===== src/rtl/fetch_sequencer.sv =====
// ---------------------------------------------------------------------------------------------
// fetch_sequencer
//
// Instruction-fetch front end. Owns the architectural PC, issues word fetches to a
// variable-latency instruction memory over a req/ack handshake, presents the fetched word to
// the CPU until it signals completion, then commits the CPU-computed next PC. Detects halt
// words (32'h0), misaligned branch targets and fetch timeouts.
//
// Ports:
//   clk         system clock, all state on rising edge
//   rst         synchronous active-high reset
//   next_pc     next PC from the CPU for the current instruction
//   step        CPU finished current instruction (only looked at in EXEC)
//   mem_req     fetch request to instruction memory
//   mem_addr    word address of the fetch (pc[31:2])
//   mem_ack     memory returns mem_rdata this cycle (only looked at in FETCH)
//   mem_rdata   fetched instruction word
//   instr       latched instruction presented to the CPU
//   instr_valid instr is valid and stable
//   pc          address of the current / being-fetched instruction
//   halted      sticky, halt word fetched
//   fault       sticky, fetch fault
//   fault_code  01 misaligned next_pc, 10 fetch timeout, 00 none
//   retired     count of committed steps (wraps)
// ---------------------------------------------------------------------------------------------
module fetch_sequencer #(
   parameter logic [31:0] RESET_PC = 32'h0000_0000,
   parameter int unsigned TIMEOUT  = 16
) (
   input  logic        clk,
   input  logic        rst,
   input  logic [31:0] next_pc,
   input  logic        step,
   output logic        mem_req,
   output logic [29:0] mem_addr,
   input  logic        mem_ack,
   input  logic [31:0] mem_rdata,
   output logic [31:0] instr,
   output logic        instr_valid,
   output logic [31:0] pc,
   output logic        halted,
   output logic        fault,
   output logic [1:0]  fault_code,
   output logic [31:0] retired
);

   typedef enum logic [2:0] {StIdle, StFetch, StExec, StHalt, StFault} state_e;

   // Last counter value at which an ack is still accepted; no ack there means timeout.
   localparam logic [7:0] CountLast = 8'(TIMEOUT - 1);

   state_e      state_q, state_d;
   logic [31:0] pc_q, pc_d;
   logic [31:0] instr_q, instr_d;
   logic [31:0] retired_q, retired_d;
   logic [1:0]  fault_code_q, fault_code_d;
   logic [7:0]  count_q, count_d;

   always_ff @(posedge clk) begin
      if (rst) begin
         state_q      <= StIdle;
         pc_q         <= RESET_PC;
         instr_q      <= 32'h0;
         retired_q    <= 32'h0;
         fault_code_q <= 2'b00;
         count_q      <= 8'h0;
      end else begin
         state_q      <= state_d;
         pc_q         <= pc_d;
         instr_q      <= instr_d;
         retired_q    <= retired_d;
         fault_code_q <= fault_code_d;
         count_q      <= count_d;
      end
   end

   always_comb begin
      state_d      = state_q;
      pc_d         = pc_q;
      instr_d      = instr_q;
      retired_d    = retired_q;
      fault_code_d = fault_code_q;
      count_d      = count_q;

      unique case (state_q)
         StIdle: begin
            state_d = StFetch;
            count_d = 8'h0;
         end
         StFetch: begin
            if (mem_ack) begin
               // Ack wins over a simultaneous timeout.
               instr_d = mem_rdata;
               count_d = 8'h0;
               state_d = (mem_rdata == 32'h0) ? StHalt : StExec;
            end else if (count_q == CountLast) begin
               count_d      = 8'h0;
               fault_code_d = 2'b10;
               state_d      = StFault;
            end else begin
               count_d = count_q + 8'd1;
            end
         end
         StExec: begin
            if (step) begin
               if (next_pc[1:0] == 2'b00) begin
                  pc_d      = next_pc;
                  retired_d = retired_q + 32'd1;
                  state_d   = StFetch;
               end else begin
                  // pc keeps pointing at the instruction that produced the bad target.
                  fault_code_d = 2'b01;
                  state_d      = StFault;
               end
            end
         end
         StHalt:  state_d = StHalt;
         StFault: state_d = StFault;
         default: state_d = StIdle;
      endcase
   end

   assign mem_req     = (state_q == StFetch);
   assign mem_addr    = pc_q[31:2];
   assign instr       = instr_q;
   assign instr_valid = (state_q == StExec) || (state_q == StHalt);
   assign pc          = pc_q;
   assign halted      = (state_q == StHalt);
   assign fault       = (state_q == StFault);
   assign fault_code  = fault_code_q;
   assign retired     = retired_q;

endmodule


===== config.mk =====
export PLATFORM = asap7
export DESIGN_NAME = fetch_sequencer
export DESIGN_NICKNAME = d
export VERILOG_FILES = /design/src/rtl/fetch_sequencer.sv
export SDC_FILE = /design/constraint.sdc
export NUM_CORES = 1
export LEC_CHECK = 0
export BUFFER_PORTS_ARGS = -buffer_cell BUFx2_ASAP7_75t_R
export CORE_ASPECT_RATIO = 1.4
export CORE_UTILIZATION = 40
export CORNER = TC
export DETAILED_ROUTE_END_ITERATION = 10
export GPL_ROUTABILITY_DRIVEN = 0
export PLACE_DENSITY_LB_ADDON = 0.12
export SLEW_MARGIN = 10
export SYNTH_ARGS = -nofsm -noshare
export SYNTH_HDL_FRONTEND = slang
export SYNTH_SLANG_ARGS = --single-unit

===== constraint.sdc =====
# times in ps, capacitances in fF
create_clock -name clk -period 335 [get_ports clk]
set_input_delay 50.25 -clock clk [delete_from_list [all_inputs] [get_ports clk]]
set_output_delay 50.25 -clock clk [all_outputs]
set_load 5 [all_outputs]

===== asap7_excerpts/config.mk =====
# From asap7/config.mk (excerpt)
# A value set with ?= is a default, which the design's own settings replace.
export DONT_USE_CELLS          = *x1p*_ASAP7* *xp*_ASAP7*
export DONT_USE_CELLS          += SDF* ICG*
export IO_PLACER_H             ?= M4
export IO_PLACER_V             ?= M5
export PLACE_DENSITY ?= 0.60
export MIN_ROUTING_LAYER       ?= M2
export MIN_CLK_ROUTING_LAYER   ?= M4
export MAX_ROUTING_LAYER       ?= M7

===== asap7_excerpts/tech.lef =====
# From asap7/lef/asap7_tech_1x_201209.lef (excerpt)
LAYER M2
  TYPE ROUTING ;
  DIRECTION HORIZONTAL ;
  WIDTH 0.018 ;
  PITCH 0.045 0.036 ;
END M2
LAYER M3
  TYPE ROUTING ;
  DIRECTION VERTICAL ;
  PITCH 0.036 ;
  WIDTH 0.018 ;
END M3
LAYER M4
  TYPE ROUTING ;
  DIRECTION HORIZONTAL ;
  PITCH 0.048 ;
  WIDTH 0.024 ;
END M4
LAYER M5
  TYPE ROUTING ;
  DIRECTION VERTICAL ;
  PITCH 0.048 ;
  WIDTH 0.024 ;
END M5
LAYER M6
  TYPE ROUTING ;
  DIRECTION HORIZONTAL ;
  PITCH 0.064 ;
  WIDTH 0.032 ;
END M6
LAYER M7
  TYPE ROUTING ;
  DIRECTION VERTICAL ;
  PITCH 0.064 ;
  WIDTH 0.032 ;
  TYPE ROUTING ;
  DIRECTION VERTICAL ;
END M7
# From asap7/lef/asap7sc7p5t_28_R_1x_220121a.lef (excerpt)
SITE asap7sc7p5t
  CLASS CORE ;
  SIZE 0.054 BY 0.270 ;
END asap7sc7p5t

===== asap7_excerpts/setRC.tcl =====
# From asap7/setRC.tcl (excerpt)
# kohm/um and fF/um, for estimates until the routed wires are extracted.
set_layer_rc -layer M2 -resistance 4.62311E-02 -capacitance 1.84542E-01
set_layer_rc -layer M3 -resistance 3.63251E-02 -capacitance 1.53955E-01
set_layer_rc -layer M4 -resistance 2.03083E-02 -capacitance 1.89434E-01
set_layer_rc -layer M5 -resistance 1.93005E-02 -capacitance 1.71593E-01
set_layer_rc -layer M6 -resistance 1.18619E-02 -capacitance 1.76146E-01
set_layer_rc -layer M7 -resistance 1.25311E-02 -capacitance 1.47030E-01
set_wire_rc -signal -resistance 3.23151E-02 -capacitance 1.73323E-01
set_wire_rc -clock -resistance 5.13971E-02 -capacitance 1.44549E-01

===== asap7_excerpts/cells.lib =====
/* Excerpt of the cell library that the flow read, with its values unchanged. Cells: for some kinds
   of gate, the type with the most instances after synthesis of the first run. It also covers part
   of the worst setup path after layout of the first run. Delay tables are given for some arcs of
   that path. Units and nominal conditions, the same in each file, are given once. Other cells,
   attributes and tables are omitted. */
/* asap7/lib/NLDM/asap7sc7p5t_INVBUF_RVT_TT_nldm_220122.lib.gz */
library (asap7sc7p5t_INVBUF_RVT_TT_nldm_211120) {
  delay_model : table_lookup;
  capacitive_load_unit (1,ff);
  leakage_power_unit : "1pW";
  time_unit : "1ps";
  voltage_unit : "1V";
  nom_temperature : 25;
  nom_voltage : 0.7;
  operating_conditions (PVT_0P7V_25C) {
    process : 1;
    temperature : 25;
    voltage : 0.7;
  }
  cell (INVx1_ASAP7_75t_R) {
    area : 0.04374;
    leakage_power () {
      value : 51.1588;
    }
    pin (Y) {
      direction : output;
      function : "!A";
    }
    pin (A) {
      direction : input;
      capacitance : 0.619928;
    }
  }
}
/* asap7/lib/NLDM/asap7sc7p5t_OA_RVT_TT_nldm_211120.lib.gz */
library (asap7sc7p5t_OA_RVT_TT_nldm_211120) {
  cell (OA211x2_ASAP7_75t_R) {
    area : 0.11664;
    leakage_power () {
      value : 158.446;
    }
    pin (Y) {
      direction : output;
      function : "(A1 * B * C) + (A2 * B * C)";
    }
    pin (A1) {
      direction : input;
      capacitance : 0.488092;
    }
    pin (A2) {
      direction : input;
      capacitance : 0.516908;
    }
    pin (B) {
      direction : input;
      capacitance : 0.393812;
    }
    pin (C) {
      direction : input;
      capacitance : 0.404454;
    }
  }
}
/* asap7/lib/NLDM/asap7sc7p5t_SEQ_RVT_TT_nldm_220123.lib */
library (asap7sc7p5t_SEQ_RVT_TT_nldm_220123) {
  lu_table_template (delay_template_7x7) {
    variable_1 : input_net_transition;
    variable_2 : total_output_net_capacitance;
  }
  cell (DFFHQNx1_ASAP7_75t_R) {
    area : 0.2916;
    leakage_power () {
      value : 229.737;
    }
    pin (QN) {
      direction : output;
      function : "IQN";
      timing () {
        related_pin : "CLK";
        timing_sense : non_unate;
        timing_type : rising_edge;
        cell_rise (delay_template_7x7) {
          index_1 ("5, 10, 20, 40, 80, 160, 320");
          index_2 ("0.72, 1.44, 2.88, 5.76, 11.52, 23.04, 46.08");
          values ( \
            "46.8856, 51.7585, 59.6949, 73.0025, 96.6372, 142.289, 233.065", \
            "48.6113, 53.4897, 61.4278, 74.7336, 98.3684, 144.016, 234.801", \
            "51.8696, 56.7494, 64.6866, 77.9935, 101.628, 147.28, 238.056", \
            "57.2704, 62.1524, 70.0953, 83.3979, 107.046, 152.682, 243.462", \
            "64.7174, 69.5804, 77.5282, 90.8352, 114.478, 160.117, 250.894", \
            "74.8327, 79.7006, 87.6505, 100.964, 124.6, 170.263, 261.046", \
            "88.0252, 92.9301, 100.866, 114.184, 137.832, 183.475, 274.383" \
          );
        }
      }
    }
    pin (CLK) {
      direction : input;
      capacitance : 0.474736;
    }
    pin (D) {
      direction : input;
      capacitance : 0.558822;
    }
    ff (IQN,IQNN) {
      clocked_on : "CLK";
      next_state : "!D";
    }
  }
}
/* asap7/lib/NLDM/asap7sc7p5t_SIMPLE_RVT_TT_nldm_211120.lib.gz */
library (asap7sc7p5t_SIMPLE_RVT_TT_nldm_211120) {
  lu_table_template (delay_template_7x7_x1) {
    variable_1 : input_net_transition;
    variable_2 : total_output_net_capacitance;
  }
  cell (OR4x1_ASAP7_75t_R) {
    area : 0.10206;
    pin (Y) {
      direction : output;
      function : "(A) + (B) + (C) + (D)";
      timing () {
        related_pin : "D";
        timing_sense : positive_unate;
        timing_type : combinational;
        cell_fall (delay_template_7x7_x1) {
          index_1 ("5, 10, 20, 40, 80, 160, 320");
          index_2 ("0.72, 1.44, 2.88, 5.76, 11.52, 23.04, 46.08");
          values ( \
            "36.674, 40.7448, 47.3437, 58.3922, 78.1093, 115.792, 190.54", \
            "37.6846, 41.7428, 48.3407, 59.393, 79.099, 116.809, 191.546", \
            "39.549, 43.6281, 50.2253, 61.2706, 80.98, 118.685, 193.412", \
            "42.9612, 47.0284, 53.5922, 64.6341, 84.3385, 122.039, 196.768", \
            "47.8582, 52.0525, 58.8766, 70.0989, 89.9795, 127.712, 202.461", \
            "54.7942, 59.236, 66.3184, 77.8726, 98.0583, 136.125, 210.858", \
            "65.7483, 70.5089, 78.165, 90.1969, 110.737, 148.931, 224.166" \
          );
        }
      }
    }
    pin (A) {
      direction : input;
      capacitance : 0.596175;
    }
    pin (B) {
      direction : input;
      capacitance : 0.551855;
    }
    pin (C) {
      direction : input;
      capacitance : 0.547777;
    }
    pin (D) {
      direction : input;
      capacitance : 0.567232;
    }
  }
}

-- Use of the excerpt's cells after synthesis of the first run
- instances and area (cell type ; count ; area (sq um)):
    DFFHQNx1 ; 109 ; 31.784
    INVx1 ; 106 ; 4.636
    OA211x2 ; 66 ; 7.698
    OR4x1 ; 21 ; 2.143
    other types (21) ; 302 ; 28.329
    all cells ; 604 ; 74.591

-- Worst setup path after layout of the first run, arc by arc
Loads are pin plus wire capacitance. Wire resistance can move a delay away from a plain table lookup.
- kind: register -> register
- launch clock arrival: 67.5 ps
- arcs (cell type ; arc ; edges ; input wire delay (ps) ; input slew (ps) ; load capacitance (fF) ; arc delay (ps) ; output arrival (ps)):
    DFFHQNx1 ; CLK -> QN ; rise -> rise ; 0.0 ; 32.0 ; 1.77 ; 61.8 ; 129.2
    NAND2x1 ; B -> Y ; rise -> fall ; 0.1 ; 27.8 ; 1.51 ; 14.8 ; 144.2
    OR4x1 ; D -> Y ; fall -> fall ; 0.1 ; 17.2 ; 8.37 ; 68.4 ; 212.7
    BUFx3 ; A -> Y ; fall -> fall ; 2.4 ; 69.5 ; 7.36 ; 42.5 ; 257.7
    BUFx3 ; A -> Y ; fall -> fall ; 1.2 ; 24.2 ; 21.18 ; 42.1 ; 301.0
    OR2x2 ; B -> Y ; fall -> fall ; 7.0 ; 61.7 ; 0.61 ; 35.8 ; 343.7
    OA211x2 ; B -> Y ; fall -> fall ; 0.1 ; 10.1 ; 0.76 ; 35.0 ; 378.7
- arrival: 378.8 ps
- required time: 399.2 ps
- setup slack: 20.5 ps

==> results.py, run 1 <==
metrics = {
    "floorplan": {
        "die_area_um2": 246,
        "fp.dieW_um": 13.5,
        "start_util": 0.407,
        "rows": 59,
        "dieHeight_um": 18.2,
        "core_um2": 183,
        "ioPinCount": 200,
    },
    "clock_network": {
        "cts_hold_buf": 0,
        "htree_levels": 3,
        "clkSlewWorstSetupHoldPaths_ps": 32,
        "tritoncts": "built",
        "cts_buffers": 9,
        "cts_sinks": 109,
        "cts_setup_buffers": 0,
        "cts_resized": 0,
        "clockBufferDepth": 2,
        "cts-root-buf": "BUFx4",
        "clock_latency_ps": 69,
    },
    "cells_and_area": {
        "syn_to_final_growth_pct": 24.0,
        "final_common_cell": "BUFx2",
        "final_util": 0.505,
        "final_net_count": 838,
        "drive_gt1_frac": 0.490,
        "diodes": 0,
        "final_cell_mix": "BUFx2, DFFHQNx1, INVx1, OA211x2, NAND2x1",
    },
    "yosys": {
        "synth-main-ff-cell": "DFFHQNx1",
        "avgSynthCellArea_um2": 0.123,
        "yosys.area.top_type": "DFFHQNx1",
        "syn-cell-area_um2": 74.6,
        "yosys_warnings": 1,
        "netlist.area_leader.share": 0.426,
        "ys_types": 25,
        "synthArstFlopShare": 0,
        "yosysSeqAreaShare": 0.426,
        "ys_seq_elements": 109,
        "syn_nets": 672,
        "synthTopCellsByArea": "DFFHQNx1, OA211x2, INVx1",
        "syn_inst": 604,
    },
    "sta": {
        "finalHoldViolCount": 0,
        "skew_ps": 5.68,
        "drv_slew": 0,
        "max_slew_margin": 0.722,
        "fin_crit_sh": 0.939,
        "setup_viol": 0,
        "tightest_slew_ps": 89.0,
        "hold_ws_ps": 6.46,
        "maxClockFrequency_ghz": 3.18,
        "min_period_ps": 315,
        "setup_tns_ps": 0,
        "rsz0062_at_grt": "false",
    },
    "placed_design": {
        "portBuffers": 199,
        "dpl.hpwl_um": 1310,
    },
    "detailed_routing": {
        "wl_m3_um": 816,
        "drtIter0Drc": 62,
        "drt-wirelength-per-cell_um": 1.90,
        "vias_per_cell": 6.43,
        "drt-m2-wl_um": 622,
        "route.detailed.drc": 0,
        "drt-total-wl_um": 1700,
        "wl_m4_um": 162,
        "via_count": 5744,
        "final_antenna_net_count": 0,
        "firstDrtPassIters": 4,
    },
    "worst_setup_path": {
        "required_ps": 399,
        "cp_common_cell": "BUFx3",
        "critPathMaxFanout": 31,
        "worst_path_largest_cell_delay_ps": 68,
        "cp.arrival_ps": 379,
        "cpLargestDelayFamily": "simple AND/OR/NAND/NOR gates",
        "critical_path_class": "flip-flop to flip-flop",
        "end_kind": "flip-flop",
        "crit_start": "state_q[0]",
        "cp_cell_sequence": "NAND2x1, OR4x1, BUFx3, BUFx3, OR2x2, OA211x2",
        "rr_startpoint": "state_q[0]",
        "slowest_stage": "OR4x1",
        "cp-start-kind": "flip-flop",
        "cp_num_buf_inv": 2,
    },
    "global_route": {
        "grt_pass1_wl_um": 2660,
        "globalRouteTotalUtil": 0.0838,
        "grt.overflow.total": 0,
        "first_global_vias": 5551,
        "grt_max_degree": 57,
    },
    "worst_hold_path": {
        "hold_path.class": "input port to flip-flop",
        "hold_start": "rst",
    },
    "power_and_ir_drop": {
        "power_density_nw_per_um2": 9250,
        "p_leak_nw": 92.8,
        "design_power_total_uw": 856,
        "peakVddDrop_v": 0.00266,
    },
    "status": {
        "status": "finished clean",
    },
    "job": {
        "maxCapViolCount": 0,
    },
}
[power breakdown]
| part | total, mW | switching [mW] | leakage (nW) | internal, mW |
|---|---|---|---|---|
| clock | 0.241 | 0.140 | 2.75 | 0.101 |
| combinational | 0.183 | 0.107 | 66.0 | 0.0755 |
| sequential | 0.433 | 0.0142 | 24.0 | 0.418 |
| total | 0.856 | 0.261 | 92.8 | 0.595 |
[metal layers]
layer | track usage | share of wire | up-vias
M7 | 0 | 0 | -
M6 | 0 | 0 | 0
M5 | 0.0369 | 0.057 | 0
M4 | 0.0314 | 0.095 | 107
M3 | 0.170 | 0.48 | 356
M2 | 0.173 | 0.37 | 2976
M1 | - | - | 2305
[cell usage after synthesis, types with 3 or more instances]
| cell | number |
|---|---|
| AND2x2 | 18 |
| AND3x1 | 24 |
| AND4x1 | 3 |
| AO21x1 | 5 |
| AOI21x1 | 6 |
| BUFx2 | 60 |
| DFFHQNx1 | 109 |
| INVx1 | 106 |
| NAND2x1 | 45 |
| NOR2x1 | 8 |
| NOR3x1 | 3 |
| OA211x2 | 66 |
| OA21x2 | 5 |
| OAI21x1 | 15 |
| OR2x2 | 40 |
| OR3x1 | 34 |
| OR4x1 | 21 |
| OR5x1 | 15 |
| XNOR2x2 | 14 |
[area by class of cell]
class	instances	area, um^2
multi-input cells	327	33.7
clock inverters	5	1.15
flip-flops and latches	109	31.8
fillers	976	90.7
repair buffers	217	16.3
clock buffers	11	1.56
inverters	106	4.65
well taps	118	3.44
[flip-flops by register name, indices dropped and copies added, names as in the netlist]
register,count
count_q,8
fault_code,2
instr,32
pc,32
retired,32
state_q,3
[kinds of logic (layout without fill, tap and decap cells)]
group / after synthesis / after routing / synth area share
AO/OA/AOI/OAI: 101 / 101 / 0.158
XOR/XNOR: 15 / 15 / 0.0323
buffers and inverters: 168 / 339 / 0.123
flip-flops: 109 / 109 / 0.426
AND/OR/NAND/NOR: 211 / 211 / 0.261
[worst paths after layout]
kind / end / depth (start not counted) / slack (ps)
min: retired[27] / 2 / 6
min reg2reg: fault_code[1] / 1 / 58
max reg2reg: pc[2] / 6 / 20
max: pc[2] / 6 / 20
[per-stage QoR]
stage          worst slack [ps]  instances  instance area (um^2)
6_report                   20.5        893                  92.5
4_1_cts                    5.82        893                  92.5
3_5_place_dp               4.37        877                  89.8
5_1_grt                    14.0        893                  92.5
3_3_place_gp               8.19        877                  89.8
2_1_floorplan              27.5        604                  74.6
Note: power is estimated with default switching activity, not from simulation.
==> run 2, diff against run 1 <==
- RECOVER_POWER: not set -> 25
- SLEW_MARGIN: 10 -> not set
==> run 2 against run 1 <==
Clock power is essentially flat. Critical path depth stayed put. Global-route usage did not move. Sequential share of layout area is essentially flat. Critical endpoint unchanged. Critical path type unchanged. Clock skew stayed put. Count of clock-buffer cells in the layout is the same. Sequential power about the same. Combinational power hardly changed. First-iteration DRC count up 6.5%.
==> results.py, run 2 (synthesis results as in run 1) <==
metrics = {
    "floorplan": {
        "fp.dieW_um": 13.5,
        "dieHeight_um": 18.2,
        "die_area_um2": 246,
        "ioPinCount": 200,
        "rows": 59,
        "start_util": 0.407,
        "core_um2": 183,
    },
    "sta": {
        "setup_tns_ps": 0,
        "rsz0062_at_grt": "false",
        "skew_ps": 5.68,
        "setup_viol": 0,
        "maxClockFrequency_ghz": 3.18,
        "max_slew_margin": 0.563,
        "min_period_ps": 315,
        "fin_crit_sh": 0.939,
        "tightest_slew_ps": 140,
        "drv_slew": 0,
        "finalHoldViolCount": 0,
    },
    "placed_design": {
        "dpl.hpwl_um": 1310,
        "placed_cell_area_um2": 89.8,
        "portBuffers": 199,
    },
    "cells_and_area": {
        "drive_gt1_frac": 0.490,
        "num-fill-cells": 976,
        "final_net_count": 838,
        "diodes": 0,
        "final_cell_mix": "BUFx2, DFFHQNx1, INVx1, OA211x2, NAND2x1",
        "final_util": 0.505,
        "final_area_um2": 92.5,
        "final_common_cell": "BUFx2",
        "syn_to_final_growth_pct": 23.9,
    },
    "worst_setup_path": {
        "worst_path_largest_cell_delay_ps": 68,
        "cp_cell_sequence": "NAND2x1, OR4x1, BUFx3, BUFx3, OR2x2, OA211x2",
        "cp_common_cell": "BUFx3",
        "critical_path_class": "flip-flop to flip-flop",
        "slowest_stage": "OR4x1",
        "reg2reg_slack_ps": 20,
        "critPathMaxFanout": 31,
        "rr_startpoint": "state_q[0]",
        "reg2regPathDepth": 6,
        "cp.arrival_ps": 379,
        "r2r_end": "pc[2]",
        "end_kind": "flip-flop",
        "cp-start-kind": "flip-flop",
        "required_ps": 399,
    },
    "status": {
        "status": "finished clean",
    },
    "power_and_ir_drop": {
        "p_leak_nw": 92.6,
        "power_density_nw_per_um2": 9260,
        "peakVddDrop_v": 0.00266,
    },
    "global_route": {
        "first_global_vias": 5551,
        "grt_pass1_wl_um": 2660,
        "grt.overflow.total": 0,
        "globalRouteTotalUtil": 0.0838,
        "grt_max_degree": 57,
    },
    "worst_hold_path": {
        "hold_path.class": "input port to flip-flop",
        "hold_start": "rst",
        "hold_depth": 2,
        "min_to": "retired[27]",
    },
    "detailed_routing": {
        "final_antenna_net_count": 0,
        "drt-m2-wl_um": 622,
        "vias_per_cell": 6.43,
        "route.detailed.drc": 0,
        "wl_m3_um": 816,
        "wl_m4_um": 162,
        "highest_layer": "M5",
        "drtIter0Drc": 66,
        "drt-wirelength-per-cell_um": 1.90,
        "drt-total-wl_um": 1700,
        "via_count": 5743,
        "firstDrtPassIters": 4,
    },
    "job": {
        "maxCapViolCount": 0,
    },
    "clock_network": {
        "clock_latency_ps": 69,
        "cts_sinks": 109,
        "cts_setup_buffers": 0,
        "clockBufferDepth": 2,
        "cts_hold_buf": 0,
        "clkSlewWorstSetupHoldPaths_ps": 32,
        "cts_buffers": 9,
        "htree_levels": 3,
        "tritoncts": "built",
        "cts-root-buf": "BUFx4",
    },
}
==> run 2: changes by cell type in the layout (fill, tap and decap cells not counted) <==
cell	change
BUFx2	+1
BUFx6f	-1
==> run 2: repair_timing <==
action,CTS,global route
resized for setup,0,1
endpoints found under the setup margin,0,1
hold endpoints to repair,0,0
==> run 2: stage by stage <==
stage	instances	power (mW)	setup WS, ps	hold slack [ps]
6_report	893	0.856	20.5	6.46
5_1_grt	893	0.881	14.0	2.96
4_1_cts	893	0.863	5.82	5.67
3_5_place_dp	877	0.633	4.37	59.3
3_3_place_gp	877	0.632	8.19	59.6
2_1_floorplan	604	0.583	27.5	56.7
==> run 2: report_power, final <==
part / switching, mW / total (mW) / internal, mW
clock: 0.140 / 0.241 / 0.101
combinational: 0.107 / 0.182 / 0.0753
sequential: 0.0142 / 0.433 / 0.418
==> run 2: area by class of cell <==
cell class | instances | area, um^2 | area share
Clock buffer | 11 | 1.56 | 0.0169
Clock inverter | 5 | 1.15 | 0.0125
Inverter | 106 | 4.65 | 0.0503
Multi-Input combinational cell | 327 | 33.7 | 0.364
Sequential cell | 109 | 31.8 | 0.344
Tap cell | 118 | 3.44 | 0.0372
Timing Repair Buffer | 217 | 16.2 | 0.175
==> run 2: worst max-delay path by stage <==
stage,start,end
after detailed placement,next_pc[0],pc[2]
after floorplan,retired[0],retired[26]
after global routing,state_q[0],pc[2]
after global placement,next_pc[0],pc[7]
after CTS,state_q[2],mem_req
final,state_q[0],pc[2]
==> run 2: critical path, delay by kind of cell (launching register included) <==
family	cells	cell delay (ps)
AND/OR/NAND/NOR	3	119
AO/OA/AOI/OAI	1	35
flip-flops	1	62
buffers and inverters	2	85
==> run 2: routing by layer <==
layer | vias to the layer above | track usage
M1 | 2305 | -
M2 | 2975 | 0.173
M3 | 356 | 0.170
M4 | 107 | 0.0314
M5 | 0 | 0.0369
M6 | 0 | 0
M7 | - | 0
==> run 3, diff against run 2 <==
- REMOVE_ABC_BUFFERS: not set -> 1
==> run 3 against run 2 <==
Cell area barely moved. Count of clock-buffer cells in the layout did not move. Critical path depth is 1 lower. Combinational power hardly changed. Wire length up 1.2%. Hold slack improved by 1.2 ps. Worst setup slack worse by 7.1 ps. Non-clock buffer count grew 1. Sequential power hardly changed. Critical path type unchanged. Largest cell class unchanged. Largest power group unchanged.
==> results.py, run 3 (synthesis results as in run 1) <==
metrics = {
    "sta": {
        "min_period_ps": 322,
        "tightest_slew_ps": 102,
        "setup_viol": 0,
        "finalHoldViolCount": 0,
        "fin_crit_sh": 0.960,
        "max_slew_margin": 0.682,
        "rsz0062_at_grt": "false",
        "skew_ps": 5.28,
        "maxClockFrequency_ghz": 3.11,
        "drv_slew": 0,
    },
    "floorplan": {
        "ioPinCount": 200,
        "fp.dieW_um": 13.5,
        "rows": 59,
        "start_util": 0.407,
        "core_um2": 183,
        "dieHeight_um": 18.2,
        "die_area_um2": 246,
    },
    "worst_setup_path": {
        "cpLargestDelayFamily": "simple AND/OR/NAND/NOR gates",
        "cp_num_buf_inv": 0,
        "critPathMaxFanout": 12,
        "end_kind": "flip-flop",
        "cp.arrival_ps": 389,
        "required_ps": 403,
        "critical_path_class": "flip-flop to flip-flop",
        "cp-start-kind": "flip-flop",
        "worst_path_largest_cell_delay_ps": 77,
        "slowest_stage": "OR4x1",
        "cp_cell_sequence": "OR4x1, OR2x2, OR4x1, OR5x1, AND3x1",
        "cp_common_cell": "OR4x1",
    },
    "cells_and_area": {
        "final_cell_mix": "BUFx2, DFFHQNx1, INVx1, OA211x2, NAND2x1",
        "diodes": 0,
        "num-fill-cells": 1030,
        "syn_to_final_growth_pct": 23.9,
        "register_area_um2": 31.8,
        "final_cells": 894,
        "final_net_count": 839,
        "drive_gt1_frac": 0.490,
        "multi_input_area_um2": 33.6,
        "final_area_um2": 92.4,
        "final_common_cell": "BUFx2",
    },
    "placed_design": {
        "portBuffers": 199,
        "dpl.hpwl_um": 1310,
        "place_inst": 878,
        "placed_cell_area_um2": 89.8,
    },
    "clock_network": {
        "tritoncts": "built",
        "cts_setup_buffers": 0,
        "htree_levels": 3,
        "cts_sinks": 109,
        "cts_buffers": 9,
        "cts_resized": 0,
        "clkSlewWorstSetupHoldPaths_ps": 33,
        "cts-root-buf": "BUFx4",
        "clock_latency_ps": 68,
        "clockBufferDepth": 2,
        "cts_hold_buf": 0,
    },
    "detailed_routing": {
        "drt-wirelength-per-cell_um": 1.92,
        "drtIter0Drc": 63,
        "drt-total-wl_um": 1720,
        "firstDrtPassIters": 4,
        "route.detailed.drc": 0,
        "vias_per_cell": 6.43,
        "via_count": 5752,
        "final_antenna_net_count": 0,
    },
    "power_and_ir_drop": {
        "p_leak_nw": 92.5,
        "power_density_nw_per_um2": 9170,
        "design_power_total_uw": 848,
        "peakVddDrop_v": 0.00270,
    },
    "global_route": {
        "grt.overflow.total": 0,
        "globalRouteTotalUtil": 0.0834,
        "grt_pass1_wl_um": 2630,
        "grt_max_degree": 53,
        "first_global_vias": 5667,
    },
    "worst_hold_path": {
        "hold_path.class": "input port to flip-flop",
    },
    "job": {
        "maxCapViolCount": 0,
    },
    "status": {
        "status": "finished clean",
    },
}
run 3: cell types whose count changed in the layout (fill, tap and decap cells not counted), sizes merged:
cell / change
BUF: +1
run 3: routing by layer:
| layer | wire, um | track usage | vias up | part of all wire |
|---|---|---|---|---|
| M1 | - | - | 2307 | - |
| M3 | 848 | 0.174 | 314 | 0.49 |
| M2 | 596 | 0.163 | 2983 | 0.35 |
| M4 | 125 | 0.0248 | 148 | 0.073 |
| M7 | 0 | 0 | - | 0 |
| M5 | 148 | 0.0468 | 0 | 0.086 |
| M6 | 0 | 0 | 0 | 0 |
run 3: where the power goes:
part / internal (mW) / switching [mW]
logic: 0.0753 / 0.106
registers: 0.418 / 0.0148
clock network: 0.0927 / 0.140
total: 0.586 / 0.261
run 3: worst paths after layout:
check,to,depth (start not counted),start,slack [ps]
setup / recovery,retired[21],5,retired[1],13
hold / removal,retired[27],2,rst,8
setup reg to reg,retired[21],5,retired[1],13
hold reg to reg,fault_code[1],1,fault_code[1],58
run 3: per-stage QoR:
stage / util / hold WS [ps] / setup TNS, ps / setup WS (ps)
2_1_floorplan: - / 45.0 / -4289 / -95.0
3_3_place_gp: 0.490 / 58.8 / 0 / 20.5
3_5_place_dp: 0.490 / 59.2 / 0 / 14.7
4_1_cts: 0.505 / 4.80 / 0 / 12.9
5_1_grt: 0.504 / 2.72 / 0 / 3.13
6_report: 0.504 / 7.63 / 0 / 13.3
run 3: cell type report:
| type | instances | area share |
|---|---|---|
| clock inverter | 5 | 0.0129 |
| clock buffer | 11 | 0.0155 |
| timing repair buffer | 218 | 0.176 |
| multi-input combinational | 327 | 0.364 |
| inverter | 106 | 0.0503 |
| tap | 118 | 0.0372 |
| sequential | 109 | 0.344 |
